[src/rtl/pisa_mem_pkg.sv]
// Shared types and sizes for the pixel RAM port-A arbiter.
package pisa_mem_pkg;
   localparam int ADDR_W = 17;
   localparam int DATA_W = 32;
   localparam int BE_W   = DATA_W / 8;
   localparam int RD_LAT = 2;

   typedef enum logic [1:0] {
      OWN_NONE = 2'd0,
      OWN_M0   = 2'd1,
      OWN_M1   = 2'd2
   } owner_e;

   typedef enum logic [1:0] {
      IDLE = 2'd0,
      OWN0 = 2'd1,
      OWN1 = 2'd2
   } arb_state_e;

   typedef struct packed {
      logic   valid;
      owner_e owner;
   } rd_tag_t;
endpackage

[src/rtl/rd_tag_pipe.sv]
// Delay line carrying the read-return tag alongside the RAM read latency.
module rd_tag_pipe
   import pisa_mem_pkg::*;
#(
   parameter int STAGES = RD_LAT + 1
) (
   input  logic    clk,
   input  logic    clr,
   input  rd_tag_t tag_in,
   output rd_tag_t tag_out
);
   rd_tag_t [STAGES:1] tag_pipe;

   // shift one stage per cycle; clr drops every in-flight tag
   always_ff @(posedge clk) begin
      if (clr) begin
         tag_pipe <= '0;
      end else begin
         tag_pipe[1] <= tag_in;
         for (int k = 2; k <= STAGES; k++) tag_pipe[k] <= tag_pipe[k-1];
      end
   end

   assign tag_out = tag_pipe[STAGES];
endmodule

[src/rtl/pixel_ram_arbiter.sv]
// Port-A owner of the pixel frame store: round-robin burst arbitration
// between the CPU path (m0) and the image loader (m1), registered RAM
// issue and tagged read-return routing.
module pixel_ram_arbiter
   import pisa_mem_pkg::*;
#(
   parameter int MAX_BURST = 16
) (
   input  logic              clk,
   input  logic              reset,
   input  logic              m0_req,
   input  logic              m0_we,
   input  logic [ADDR_W-1:0] m0_addr,
   input  logic [DATA_W-1:0] m0_wdata,
   input  logic [BE_W-1:0]   m0_be,
   input  logic              m0_last,
   output logic              m0_gnt,
   output logic              m0_rvalid,
   output logic [DATA_W-1:0] m0_rdata,
   input  logic              m1_req,
   input  logic              m1_we,
   input  logic [ADDR_W-1:0] m1_addr,
   input  logic [DATA_W-1:0] m1_wdata,
   input  logic [BE_W-1:0]   m1_be,
   input  logic              m1_last,
   output logic              m1_gnt,
   output logic              m1_rvalid,
   output logic [DATA_W-1:0] m1_rdata,
   output logic [ADDR_W-1:0] address_a,
   output logic [DATA_W-1:0] data_a,
   output logic              wren_a,
   output logic              rden_a,
   output logic [BE_W-1:0]   byteena_a,
   input  logic [DATA_W-1:0] q_a
);
   localparam int               CNT_W = $clog2(MAX_BURST + 1);
   localparam logic [CNT_W-1:0] CAP   = CNT_W'(MAX_BURST);

   arb_state_e        state, state_nxt;
   owner_e            rr_ptr, rr_nxt;
   logic [CNT_W-1:0]  beat_cnt, cnt_nxt, cnt_inc;
   logic              acc, rel;
   logic              b_we, b_last;
   logic [ADDR_W-1:0] b_addr;
   logic [DATA_W-1:0] b_wdata;
   logic [BE_W-1:0]   b_be;
   rd_tag_t           tag_in, tag_out;

   // arbitration state, round-robin pointer and burst beat counter
   always_ff @(posedge clk) begin
      if (reset) begin
         state    <= IDLE;
         rr_ptr   <= OWN_M0;
         beat_cnt <= '0;
      end else begin
         state    <= state_nxt;
         rr_ptr   <= rr_nxt;
         beat_cnt <= cnt_nxt;
      end
   end

   // grant: combinational pick in IDLE, owner held for the whole burst
   always_comb begin
      m0_gnt = 1'b0;
      m1_gnt = 1'b0;
      unique case (state)
         IDLE: begin
            if (m0_req && m1_req) begin
               if (rr_ptr == OWN_M1) m1_gnt = 1'b1;
               else                  m0_gnt = 1'b1;
            end else begin
               m0_gnt = m0_req;
               m1_gnt = m1_req;
            end
         end
         OWN0:    m0_gnt = 1'b1;
         OWN1:    m1_gnt = 1'b1;
         default: ;
      endcase
   end

   // the granted side's beat, muxed toward the RAM issue registers
   assign acc     = (m0_gnt & m0_req) | (m1_gnt & m1_req);
   assign b_we    = m1_gnt ? m1_we    : m0_we;
   assign b_last  = m1_gnt ? m1_last  : m0_last;
   assign b_addr  = m1_gnt ? m1_addr  : m0_addr;
   assign b_wdata = m1_gnt ? m1_wdata : m0_wdata;
   assign b_be    = m1_gnt ? m1_be    : m0_be;
   assign cnt_inc = beat_cnt + CNT_W'(1);

   // next state: release on last, beat cap or a dropped request, and hand
   // straight to the other side if it is already waiting (no idle bubble)
   always_comb begin
      state_nxt = state;
      rr_nxt    = rr_ptr;
      cnt_nxt   = beat_cnt;
      rel       = 1'b0;
      if (acc) begin
         cnt_nxt   = cnt_inc;
         rel       = b_last || (cnt_inc == CAP);
         state_nxt = m1_gnt ? OWN1 : OWN0;
      end else if (state != IDLE) begin
         rel = 1'b1;
      end
      if (rel) begin
         cnt_nxt = '0;
         if (m1_gnt) begin
            rr_nxt    = OWN_M0;
            state_nxt = m0_req ? OWN0 : IDLE;
         end else begin
            rr_nxt    = OWN_M1;
            state_nxt = m1_req ? OWN1 : IDLE;
         end
      end
   end

   // registered port-A issue; address/data/byteena hold on idle cycles
   always_ff @(posedge clk) begin
      if (reset) begin
         address_a <= '0;
         data_a    <= '0;
         byteena_a <= '0;
         wren_a    <= 1'b0;
         rden_a    <= 1'b0;
      end else begin
         wren_a <= acc & b_we;
         rden_a <= acc & ~b_we;
         if (acc) begin
            address_a <= b_addr;
            if (b_we) begin
               data_a    <= b_wdata;
               byteena_a <= b_be;
            end else begin
               byteena_a <= '1;
            end
         end
      end
   end

   // tag each accepted read with its issuer; it emerges as q_a lands
   always_comb begin
      tag_in.valid = acc & ~b_we;
      tag_in.owner = m1_gnt ? OWN_M1 : OWN_M0;
   end

   rd_tag_pipe #(.STAGES(RD_LAT + 1)) u_tag_pipe (
      .clk     (clk),
      .clr     (reset),
      .tag_in  (tag_in),
      .tag_out (tag_out)
   );

   assign m0_rvalid = tag_out.valid && (tag_out.owner == OWN_M0);
   assign m1_rvalid = tag_out.valid && (tag_out.owner == OWN_M1);
   assign m0_rdata  = q_a;
   assign m1_rdata  = q_a;
endmodule

[config.mk]
export PLATFORM = asap7
export DESIGN_NAME = pixel_ram_arbiter
export DESIGN_NICKNAME = d
export VERILOG_FILES = /design/src/rtl/pisa_mem_pkg.sv /design/src/rtl/rd_tag_pipe.sv /design/src/rtl/pixel_ram_arbiter.sv
export SDC_FILE = /design/constraint.sdc
export NUM_CORES = 1
export LEC_CHECK = 0
export ABC_AREA = 1
export BUFFER_PORTS_ARGS = -buffer_cell BUFx4_ASAP7_75t_R
export CAP_MARGIN = 20
export CORE_MARGIN = 1.2
export CORE_UTILIZATION = 50
export CORNER = TC
export DETAILED_ROUTE_END_ITERATION = 8
export PLACE_DENSITY = 0.95
export SLEW_MARGIN = 20
export SYNTH_ARGS = -nofsm -noshare
export SYNTH_HDL_FRONTEND = slang
export SYNTH_SLANG_ARGS = --single-unit
[constraint.sdc]
# times in ps, capacitances in fF
create_clock -name clk -period 710 [get_ports clk]
set_clock_uncertainty 15 [all_clocks]
set_input_delay 71 -clock clk [delete_from_list [all_inputs] [get_ports clk]]
set_output_delay 71 -clock clk [all_outputs]
set_load 3 [all_outputs]
### Yosys cells after proc, flatten, opt, wreduce, memory -nomap -nowiden

Cells that the tools add are included.

| word-level totals | value |
|---|---|
| flip-flop bits (word level) | 72 |
| latch bits | 0 |
| RAM bits | 0 |
| bits in read-only memories | 0 |
| output and inout bits | 123 |
| logic and storage cells | 56 |
| memories | 0 |

| cells by class | value |
|---|---|
| add/sub/neg operators | 1 |
| multiply operators | 0 |
| div/mod/pow operators | 0 |
| magnitude comparators | 0 |
| equality and inequality tests | 6 |
| shift operators | 0 |
| mux-type cells | 21 |
| bitwise logic cells | 6 |
| reduce and logical (&&, ||, !) cells | 9 |

Operators by type and width:

| kind | number |
|---|---|
| two-way mux 32 bit | 1 |
| two-way mux 17 bit | 1 |
| two-way mux 2 bit | 6 |
| two-way mux 1 bit | 9 |
| two-way mux 4 bit | 2 |
| equality test 2 bit (second input constant) | 3 |
| adder 5 x 1 -> 5 bit (second input constant) | 1 |
| equality test 5 bit (second input constant) | 1 |
| bitwise AND 1 bit | 4 |
| equality test 2 x 1 -> 1 bit (second input constant) | 2 |
| case mux 1 bit (2 select lines) | 2 |
| nonzero test 2 bit | 2 |
| logical AND 1 bit | 3 |
| zero test 2 bit | 1 |
| AND reduction 2 bit | 1 |
| OR reduction 2 bit | 1 |
| logical OR 1 bit | 1 |
| inverter 1 bit | 1 |
| OR 1 bit | 1 |

### Longest topological paths before layout

Gate-level depths: netlist of run 1.

| depth | value |
|---|---|
| depth after elaboration | 8 |
| mapped depth | 11 |

### Hierarchy

A second synthesis of run 1 with hierarchy kept.

| unflattened totals | value |
|---|---|
| cells, all modules | 557 |
| area, all modules | 62.942 um^2 |

Modules (own cells, without submodules):

| module | instances | cells an instance | area each (um^2) | seq. area each (um^2) |
|---|---|---|---|---|
| pixel_ram_arbiter | 1 | 529 | 58.262 | 18.662 |
| rd_tag_pipe | 1 | 28 | 4.680 | 2.624 |

### Least setup slack after synthesis of run 1

OpenSTA, ideal clock, no wires.

| timing path | value |
|---|---|
| path kind | input -> register |
| start | input m0_req |
| end | register data_a[0] |
| setup time | 20.1 ps |
| arrival time | 262.4 ps |
| data required time | 674.9 ps |
| slack | 412.5 ps |
| stages on the path | 10 |
| cell sequence | AND2x2 -> NAND2x1 -> AOI21x1 -> NAND2x1 -> AO21x1 -> BUFx3 -> BUFx6f -> BUFx12f -> NOR2x2 -> NOR2x2 |

| on the way | value |
|---|---|
| longest elaborated chain between the ends | 6 |
| elaborated cells on any way between the ends | 11 |
| those cells by class | 6 x mux; 3 x bitwise; 2 x reduce/logical |

RTL lines:

| item | RTL line | text |
|---|---|---|
| start, declared | pixel_ram_arbiter.sv:11 | `input logic m0_req,` |
| logical AND 1 bit | pixel_ram_arbiter.sv:68 | `if (m0_req && m1_req) begin` |
| two-way mux 1 bit | pixel_ram_arbiter.sv:68 |  |
| case mux 1 bit (2 select lines) | pixel_ram_arbiter.sv:66 | `unique case (state)` |
| bitwise AND 1 bit | pixel_ram_arbiter.sv:83 | `assign acc = (m0_gnt & m0_req) \| (m1_gnt & m1_req);` |
| OR 1 bit | pixel_ram_arbiter.sv:83 |  |
| AND reduction 2 bit (no line) | n/a |  |
| end signal, assigned | pixel_ram_arbiter.sv:131 | `data_a <= b_wdata;` |
| end, declared | pixel_ram_arbiter.sv:30 | `output logic [DATA_W-1:0] data_a,` |

Several ways; a longest one is shown, not always the timed one.
A chain may end at the register's enable or synchronous reset.

### Worst setup path in the final report of run 1

| timing path | value |
|---|---|
| start | register state[1] |
| end | register data_a[15] |

| on the way | value |
|---|---|
| longest elaborated chain between the ends | 5 |
| elaborated cells on any way between the ends | 11 |
| those cells by class | 2 x eq/ne; 4 x mux; 3 x bitwise; 2 x reduce/logical |

RTL lines:

| item | RTL line | text |
|---|---|---|
| start, declared | pixel_ram_arbiter.sv:39 | `arb_state_e state, state_nxt;` |
| start signal, assigned | pixel_ram_arbiter.sv:56 | `state <= state_nxt;` |
| equality test 2 x 1 -> 1 bit (tied with other cells) | pixel_ram_arbiter.sv:66 |  |
| case mux 1 bit (2 select lines) | pixel_ram_arbiter.sv:66 |  |
| bitwise AND 1 bit | pixel_ram_arbiter.sv:83 |  |
| OR 1 bit | pixel_ram_arbiter.sv:83 |  |
| AND reduction 2 bit (no line) | n/a |  |

Several ways; a longest one is shown, not always the timed one.

==> impl_metrics.ini, run 1 <==
[routing]
drc_errors = 0
wl_per_cell_um = 1.72
vias = 4661
dr.pass1.iters = 3
via_per_inst = 6.18
wl_mm = 1.30
drtIter0Drc = 81
final_antenna_net_count = 0

[floorplan]
dieWidth_um = 13.7
start_util_pct = 51.2
die-area_um2 = 187
pin_count = 269
row_count = 41
die_h_um = 13.7
core_area_um2 = 124

[finish]
fin_nets = 813
n_antenna_cell = 0
drive_above_1_share_pct = 45.4
areaGrowthSynthToFinish_pct = 23.2
final_core_util_pct = 63.1
layout.cells.non_filler = 754
fill_cells = 638

[critical_path]
cp.required_ps = 744
crit_start = state[1]
worstSetupStartpointType = register
timing.rr.start = state[1]
worst_setup_path_end_kind = register
critPathMaxFanout = 39
arrival_ps = 458
crit_type = register to register

[sta]
whs_ps = 22.9
setup_viol = 0
max_freq_mhz = 2360
fin_setup_tns_ps = 0
period_needed_ps = 424
period_share_pct = 59.8
hold_viol = 0
slew_headroom_pct = 45.0
finalMaxSlewViolations = 0
tightest_slew_ps = 176
rsz0062_at_grt = no

[cts]
cts_num_sinks = 72
clk_path_buf_depth = 2
insertion_delay_ps = 62
numCtsBuffers = 9
cts_hold_buf = 0
cts_setup_buffers = 0
ctsResizeCount = 0
h-tree-depth = 3
path_clk_slew_ps = 23
cts_tree = done
root_buffer = BUFx4

[logic_synthesis]
synthArstFlopShare_pct = 0
synth_seq_cells = 72
postSynthAreaPerCell_um2 = 0.110
mappedNetlistArea_um2 = 63.4
ys_warn_count = 1
yosys.area.top_type = DFFHQNx1
synth_nets = 723
yosysTopAreaCellShare_pct = 33.1
synth.area.top_cells = DFFHQNx1 33%, AND2x2 11%, AO21x1 10%, BUFx2 10%, NOR2x1 8.6%
ys_seq_area_share_pct = 33.1
ys.flop_type = DFFHQNx1
synth_cell_types = 23
synthCells = 577

[worst_hold_path]
hp-start = m0_we
hp-class = primary input to register

[placement]
port_buffers = 172
dp_hpwl_mm = 1.03
place.gp.congestion = 0.510
dp_cells = 738

[global_routing]
grt_pass1_vias = 4716
grt.overflow.total = 0
grt_pass1_wl_mm = 2.03
gr-max-usage-layer = M3
m4_usage_pct = 3.27
grt.total_usage_pct = 8.42
m3_usage_pct = 16.8
use_m2_pct = 16.3
grt_max_degree = 62

[power_and_ir_drop]
leakage_uw = 0.0714
ir_drop_v = 0.00326
p_per_area_mw_per_mm2 = 6220

[run_status]
outcome = finished, final reports clean

[flow_run]
cap_violations = 0
==> synthesized netlist by cell type, types with 3 or more instances <==
cell,instances
NAND3x1,5
DFFHQNx1,72
AND2x2,78
BUFx3,6
NOR2x2,20
OR3x1,19
INVx1,73
AO21x1,74
XOR2x2,3
AND3x1,20
BUFx2,88
OA21x2,9
AOI21x1,7
NAND2x1,26
NOR2x1,62
OAI21x1,8
==> flip-flops by register name, summed over array words and instances, names as in the netlist <==
name	flops
wren_a	1
u_tag_pipe.tag_pipe	6
address_a	17
data_a	32
state	2
byteena_a	4
rr_ptr	2
u_tag_pipe.tag_out	3
beat_cnt	5
==> worst max-delay path: stages, from the launching register on <==
cell and delay (ps):
DFFHQNx1 69, AO22x1 79, INVx1 27, AO21x2 83, BUFx6f 59, AO21x1 37, NOR2x1 11
==> where the power goes <==
group	total [uW]	switching, uW	internal, uW	leakage (uW)
sequential	172	13.9	158	0.0163
clock	83.5	40.6	42.9	0.00217
combinational	230	117	113	0.0530
total	486	172	314	0.0714
==> final timing paths <==
path / endpoint / slack (ps) / depth (start not counted)
max: data_a[15] / 286 / 6
min: u_tag_pipe.tag_pipe[2] / 23 / 3
max reg2reg: data_a[15] / 286 / 6
min reg2reg: u_tag_pipe.tag_out[1] / 31 / 1
==> cell type report <==
class                   instances  area (um^2)  area share (%)
flip-flops and latches         72         21.0            26.9
well taps                      82         2.39            3.06
multi-input cells             334         31.7            40.6
inverters                      74         3.25            4.17
clock inverters                 1       0.0729          0.0934
clock buffers                  15         1.71            2.19
repair buffers                176         18.0            23.0
==> cells in the final DEF (no fill, tap or decap), drive strengths merged, types with 9 or more instances in the layout <==
cell type	instances
AND2	78
AND3	20
AO21	74
BUF	191
DFFHQN	72
INV	75
NAND2	26
NOR2	82
OA21	9
OR3	19
==> layer usage <==
layer	part of all wire (%)	vias to the layer above	wire length (um)
M1	-	1889	-
M2	33	2292	429
M3	47	262	606
M4	9.4	199	122
M5	10	19	131
M6	0.54	0	7
M7	0	-	0
==> cells by family after synthesis <==
group | count (synthesis) | synth area share, %
xor gates and xnor gates | 4 | 1.01
DFF | 72 | 33.1
and+or+nand+nor | 231 | 34.3
buffers and inverters | 171 | 16.9
AOI/OAI and AO/OA | 99 | 14.6
==> per-stage QoR <==
stage,setup WS [ps],total power (uW),area (um^2)
2_1_floorplan,412,363,63.4
3_3_place_gp,278,404,76.3
3_5_place_dp,268,409,76.3
4_1_cts,297,488,78.1
5_1_grt,275,502,78.1
6_report,286,486,78.1
No activity file was read; power rests on OpenSTA's default activity.
==> run 2: changes to the inputs <==
--- a/config.mk
+++ b/config.mk
@@ -5,14 +5,14 @@
 export SDC_FILE = /design/constraint.sdc
 export NUM_CORES = 1
 export LEC_CHECK = 0
-export ABC_AREA = 1
+export ABC_AREA = 0
 export BUFFER_PORTS_ARGS = -buffer_cell BUFx4_ASAP7_75t_R
 export CAP_MARGIN = 20
 export CORE_MARGIN = 1.2
-export CORE_UTILIZATION = 50
+export CORE_UTILIZATION = 41
 export CORNER = TC
 export DETAILED_ROUTE_END_ITERATION = 8
-export PLACE_DENSITY = 0.95
+export PLACE_DENSITY = 0.87
 export SLEW_MARGIN = 20
 export SYNTH_ARGS = -nofsm -noshare
 export SYNTH_HDL_FRONTEND = slang
==> constraint.sdc (replaced) <==
# times in ps, capacitances in fF
create_clock -name clk -period 390 [get_ports clk]
set_clock_uncertainty 15 [all_clocks]
set_input_delay 39 -clock clk [delete_from_list [all_inputs] [get_ports clk]]
set_output_delay 39 -clock clk [all_outputs]
set_load 3 [all_outputs]
==> run 2 against run 1 <==
- die area is 8.0% higher
- hold slack got worse by 21 ps
- synthesized cell count fell by 12%
- critical path depth is the same
- non-clock buffer count increased by 5
- final cell count down 8.5%
- global-route usage fell by 0.44 points
- critical path type is now register to primary output
- largest power group is now registers
- highest routed layer unchanged
==> impl_metrics.ini, run 2 <==
[run_status]
outcome = finished, final reports clean

[logic_synthesis]
synth.area.top_cells = DFFHQNx1 37%, BUFx2 12%, OA211x2 11%, AND3x1 9.4%, AO21x1 8.7%
synth_seq_cells = 72
ys_warn_count = 1
synth_nets = 654
ys.flop_type = DFFHQNx1
yosysMostFrequentCell = BUFx2
synth_cell_types = 23
yosys.area.top_type = DFFHQNx1
yosysTopAreaCellShare_pct = 36.8
synthArstFlopShare_pct = 0
synthCells = 508
yosys-top-cells-count = 95 x BUFx2, 72 x DFFHQNx1, 68 x INVx1
postSynthAreaPerCell_um2 = 0.112
mappedNetlistArea_um2 = 57.0
ys_seq_area_share_pct = 36.8

[sta]
rsz0062_at_grt = no
whs_ps = 2.04
finalMaxSlewViolations = 0
fin_setup_tns_ps = 0
max_freq_mhz = 2710
slew_headroom_pct = 46.0
worst_slack_ps = 20.5
period_share_pct = 94.7
hold_viol = 0
period_needed_ps = 369
tightest_slew_ps = 173
setup_viol = 0

[cts]
cts_setup_buffers = 0
clk_path_buf_depth = 2
insertion_delay_ps = 63
h-tree-depth = 3
root_buffer = BUFx4
cts_num_sinks = 72
numCtsBuffers = 9
path_clk_slew_ps = 25
cts_tree = done

[finish]
layout.cells.non_filler = 690
fill_cells = 685
largest_register = data_a
drive_above_1_share_pct = 44.4
fin_nets = 745
largest_register_ffs = 32
reg_top3 = data_a (32), address_a (17), u_tag_pipe.tag_pipe (6)
n_antenna_cell = 0
final_core_util_pct = 53.7
mostFrequentLayoutCells = 181 x BUFx4, 72 x DFFHQNx1, 68 x INVx1
layout.cells.most_common = BUFx4
areaGrowthSynthToFinish_pct = 28.1

[critical_path]
critPathMaxFanout = 29
slowest_delay_ps = 69
worst_setup_path_end_kind = primary output
cp.required_ps = 336
crit_type = register to primary output
worstSetupStartpointType = register
crit_start = state[1]
slowest_stage = DFFHQNx1
crit_chain = NAND2x1 -> AO21x2 -> NAND2x1 -> BUFx4f -> INVx1 -> BUFx4
timing.rr.start = state[1]
r2r_setup_slack_ps = 49
crit_top_cell = NAND2x1
arrival_ps = 315

[routing]
drc_errors = 0
final_antenna_net_count = 0
wl_mm = 1.33
via_per_inst = 6.62
vias = 4569
drtIter0Drc = 79
dr.pass1.iters = 3
wl_per_cell_um = 1.93

[worst_hold_path]
hp-class = primary input to register
hp-start = m0_last

[placement]
dp_slack_ps = 79.0
dp_hpwl_mm = 1.02
port_buffers = 172
dp_cells = 672
place.gp.congestion = 0.549

[power_and_ir_drop]
ir_drop_v = 0.00423
p_per_area_mw_per_mm2 = 10200
leakage_uw = 0.0669

[global_routing]
grt.overflow.total = 0
grt_max_degree = 69
grt.total_usage_pct = 7.98
grt_pass1_vias = 4553
grt_pass1_wl_mm = 2.06

[flow_run]
cap_violations = 0

[floorplan]
die_h_um = 14.2
core_area_um2 = 136
start_util_pct = 41.9
die-area_um2 = 201
dieWidth_um = 14.2
row_count = 43
pin_count = 269
[run 2: changes by cell type after synthesis, moves of 4 or more]
cell,change
AND2x2,-74
NOR2x1,-56
OA211x2,+55
AND3x1,+41
NAND2x1,+29
NOR2x2,-20
AO21x1,-17
OR3x1,-13
BUFx2,+7
OA21x2,-6
INVx1,-5
NAND3x1,-5
AOI21x1,-4
[run 2: area by class of cell]
type                            instances  area (um^2)  share of cell area, %
Clock buffer                           12         2.23                   3.06
Sequential cell                        72         21.0                   28.8
Timing Repair Buffer                  181         18.4                   25.2
Inverter                               70         3.09                   4.23
Tap cell                               86         2.51                   3.44
Clock inverter                          4        0.423                  0.579
Multi-Input combinational cell        265         25.4                   34.7
[run 2: report_power, final]
part	switching, uW	leakage, uW	internal (uW)
Clock	88.2	0.00376	124
Sequential	19.8	0.0163	260
Combinational	117	0.0469	137
Total	225	0.0669	521
[run 2: worst paths after layout]
check	end	cells past startpoint
setup / recovery	m1_gnt	6
hold / removal	state[1]	3
setup reg to reg	data_a[24]	7
hold reg to reg	u_tag_pipe.tag_out[0]	1
[run 2: per-stage QoR]
stage / total power, uW / cell area [um^2]
after floorplan: 482 / 57.0
after global placement: 539 / 70.2
after detailed placement: 543 / 70.2
after CTS: 749 / 73.0
after global routing: 767 / 73.0
final: 746 / 73.0
[run 2: timing repair]
action | in CTS | in global routing
hold endpoints to repair | 8 | 0
resized for setup | 0 | 1
endpoints found under the setup margin | 0 | 1
hold buffers | 2 | 0
[run 2: kinds of logic after synthesis]
family,synth area share (%)
and+or+nand+nor,21.3
xor gates and xnor gates,0.563
AOI/OAI and AO/OA,22.7
buffers and inverters,18.7
DFF,36.8
[run 2: worst max-delay path: cells and delay by family, from the launching register on]
kind                   cells  cell delay, ps
buffers and inverters      3             103
and+or+nand+nor            2              42
DFF                        1              69
AOI/OAI and AO/OA          1              35
[run 2: layer usage]
metal  part of all wire (%)  wire length, um  track usage [%]  up-vias
M1                        -                -                -     1791
M2                       32              424             14.8     2234
M3                       44              587             14.7      318
M4                       12              162             4.11      179
M5                       11              149             5.66       47
M6                     0.60                8            0.635        0
M7                        0                0                0        -
==> run 3: changes to the inputs <==
--- a/config.mk
+++ b/config.mk
@@ -6,7 +6,7 @@
 export NUM_CORES = 1
 export LEC_CHECK = 0
 export ABC_AREA = 0
-export BUFFER_PORTS_ARGS = -buffer_cell BUFx4_ASAP7_75t_R
+export BUFFER_PORTS_ARGS = -buffer_cell BUFx2_ASAP7_75t_R
 export CAP_MARGIN = 20
 export CORE_MARGIN = 1.2
 export CORE_UTILIZATION = 41
==> run 3 against run 2 <==
- power down 2.6%
- largest power group unchanged
- wire length down 2.5%
- sequential power about the same
- critical path depth stayed put
- first-iteration DRC count is 10% lower
- setup slack got worse by 3.0 ps
==> impl_metrics.ini, run 3 (synthesized netlist as in run 2, its figures left out) <==
[floorplan]
dieWidth_um = 14.2
pin_count = 269
core_area_um2 = 136
start_util_pct = 41.9
die-area_um2 = 201
row_count = 43
die_h_um = 14.2

[finish]
areaGrowthSynthToFinish_pct = 20.1
fin_nets = 749
reg_top3 = data_a (32), address_a (17), u_tag_pipe.tag_pipe (6)
mostFrequentLayoutCells = 176 x BUFx2, 72 x DFFHQNx1, 68 x INVx1
layout.cells.most_common = BUFx2
fin_area_um2 = 68.5
drive_above_1_share_pct = 44.6
n_antenna_cell = 0
largest_register_ffs = 32
largest_register = data_a

[sta]
fin_setup_tns_ps = 0
setup_viol = 0
tightest_slew_ps = 174
slew_headroom_pct = 45.7
max_freq_mhz = 2680
finalMaxSlewViolations = 0
whs_ps = 2.72
hold_viol = 0
period_share_pct = 95.5
period_needed_ps = 373
rsz0062_at_grt = no

[cts]
h-tree-depth = 3
path_clk_slew_ps = 25
numCtsBuffers = 9
root_buffer = BUFx4
cts_num_sinks = 72
cts_tree = done
clk_path_buf_depth = 2
insertion_delay_ps = 62

[placement]
place.gp.congestion = 0.541
dp_hpwl_mm = 1.01
port_buffers = 172
placed_area_um2 = 65.3

[power_and_ir_drop]
p_per_area_mw_per_mm2 = 10600
ir_drop_v = 0.00332
p_clk_share_pct = 29.8
seqPwrFrac_pct = 38.4
combPwrFrac_pct = 31.8
switchingPower_uw = 220
p_total_uw = 727
leakage_uw = 0.0579
p_sw_share_pct = 30.3
p_int_uw = 506

[global_routing]
grt.overflow.total = 0
gr-max-usage-layer = M3
grt.total_usage_pct = 7.78
use_m2_pct = 14.4
grt_max_degree = 69
grt_pass1_vias = 4580
m3_usage_pct = 15.1
m4_usage_pct = 4.27
grt_pass1_wl_mm = 2.03

[routing]
drc_errors = 0
vias = 4532
dr.pass1.iters = 3
wl_per_cell_um = 1.87
wl_mm = 1.30
final_antenna_net_count = 0
via_per_inst = 6.53
drtIter0Drc = 71

[critical_path]
crit_type = register to primary output
cp.required_ps = 336
critPathMaxFanout = 31
worstSetupStartpointType = register
worst_setup_path_end_kind = primary output
arrival_ps = 319

[run_status]
outcome = finished, final reports clean

[worst_hold_path]
hp-class = primary input to register

[flow_run]
cap_violations = 0
[run 3: cell types whose count changed in the layout (fill, tap and decap cells not counted), moves of 2 or more]
| cell | delta |
|---|---|
| BUFx2 | +174 |
| BUFx4 | -172 |
| BUFx6f | +2 |
| INVx6 | -2 |
[run 3: worst max-delay path: stages, from the launching register on]
cell      delay, ps
DFFHQNx1         63
NAND2x1          21
AO21x2           48
NAND2x1          33
BUFx6f           34
INVx1            23
BUFx2            30
[run 3: final cells by class]
| type | count | area, um^2 |
|---|---|---|
| clock buffers | 14 | 2.51 |
| clock inverters | 2 | 0.219 |
| fillers | 678 | 67.6 |
| inverters | 70 | 3.09 |
| multi-input cells | 266 | 25.4 |
| flip-flops and latches | 72 | 21.0 |
| well taps | 86 | 2.51 |
| repair buffers | 184 | 13.7 |
[run 3: stage by stage]
| stage | worst slack [ps] | utilization (%) | instances |
|---|---|---|---|
| after CTS | 6.54 | 50.3 | 693 |
| after floorplan | 114 | - | 508 |
| after detailed placement | 41.3 | 48.0 | 673 |
| after global placement | 50.2 | 48.0 | 673 |
| after global routing | 1.17 | 50.3 | 694 |
| final | 17.5 | 50.3 | 694 |
[run 3: final timing paths]
kind | from | to | slack [ps] | depth (start not counted)
setup / recovery | state[1] | m1_gnt | 17 | 6
hold / removal | reset | u_tag_pipe.tag_out[1] | 3 | 3
setup reg to reg | state[1] | data_a[24] | 31 | 7
hold reg to reg | u_tag_pipe.tag_pipe[1] | u_tag_pipe.tag_pipe[4] | 34 | 1
[run 3: per-layer routing]
metal | wire [um] | part of all wire (%) | vias up
M7 | 0 | 0 | -
M2 | 426 | 33 | 2206
M3 | 590 | 45 | 317
M6 | 8 | 0.62 | 0
M4 | 157 | 12 | 162
M1 | - | - | 1801
M5 | 116 | 8.9 | 46
[run 3: repair_timing]
item | in CTS | in global routing
hold buffers | 3 | 0
setup endpoints to repair | 1 | 1
cloned | 1 | 0
setup buffers | 0 | 1
endpoints found under the hold margin | 8 | 0
gates resized for setup | 3 | 0
[run 3: power by group through the flow]
| stage | Sequential, uW | Combinational, uW | Clock [uW] |
|---|---|---|---|
| 2_1_floorplan | 286 | 196 | 0 |
| 3_3_place_gp | 288 | 225 | 0 |
| 3_5_place_dp | 288 | 228 | 0 |
| 4_1_cts | 280 | 231 | 218 |
| 5_1_grt | 281 | 243 | 224 |
| 6_report | 280 | 231 | 216 |
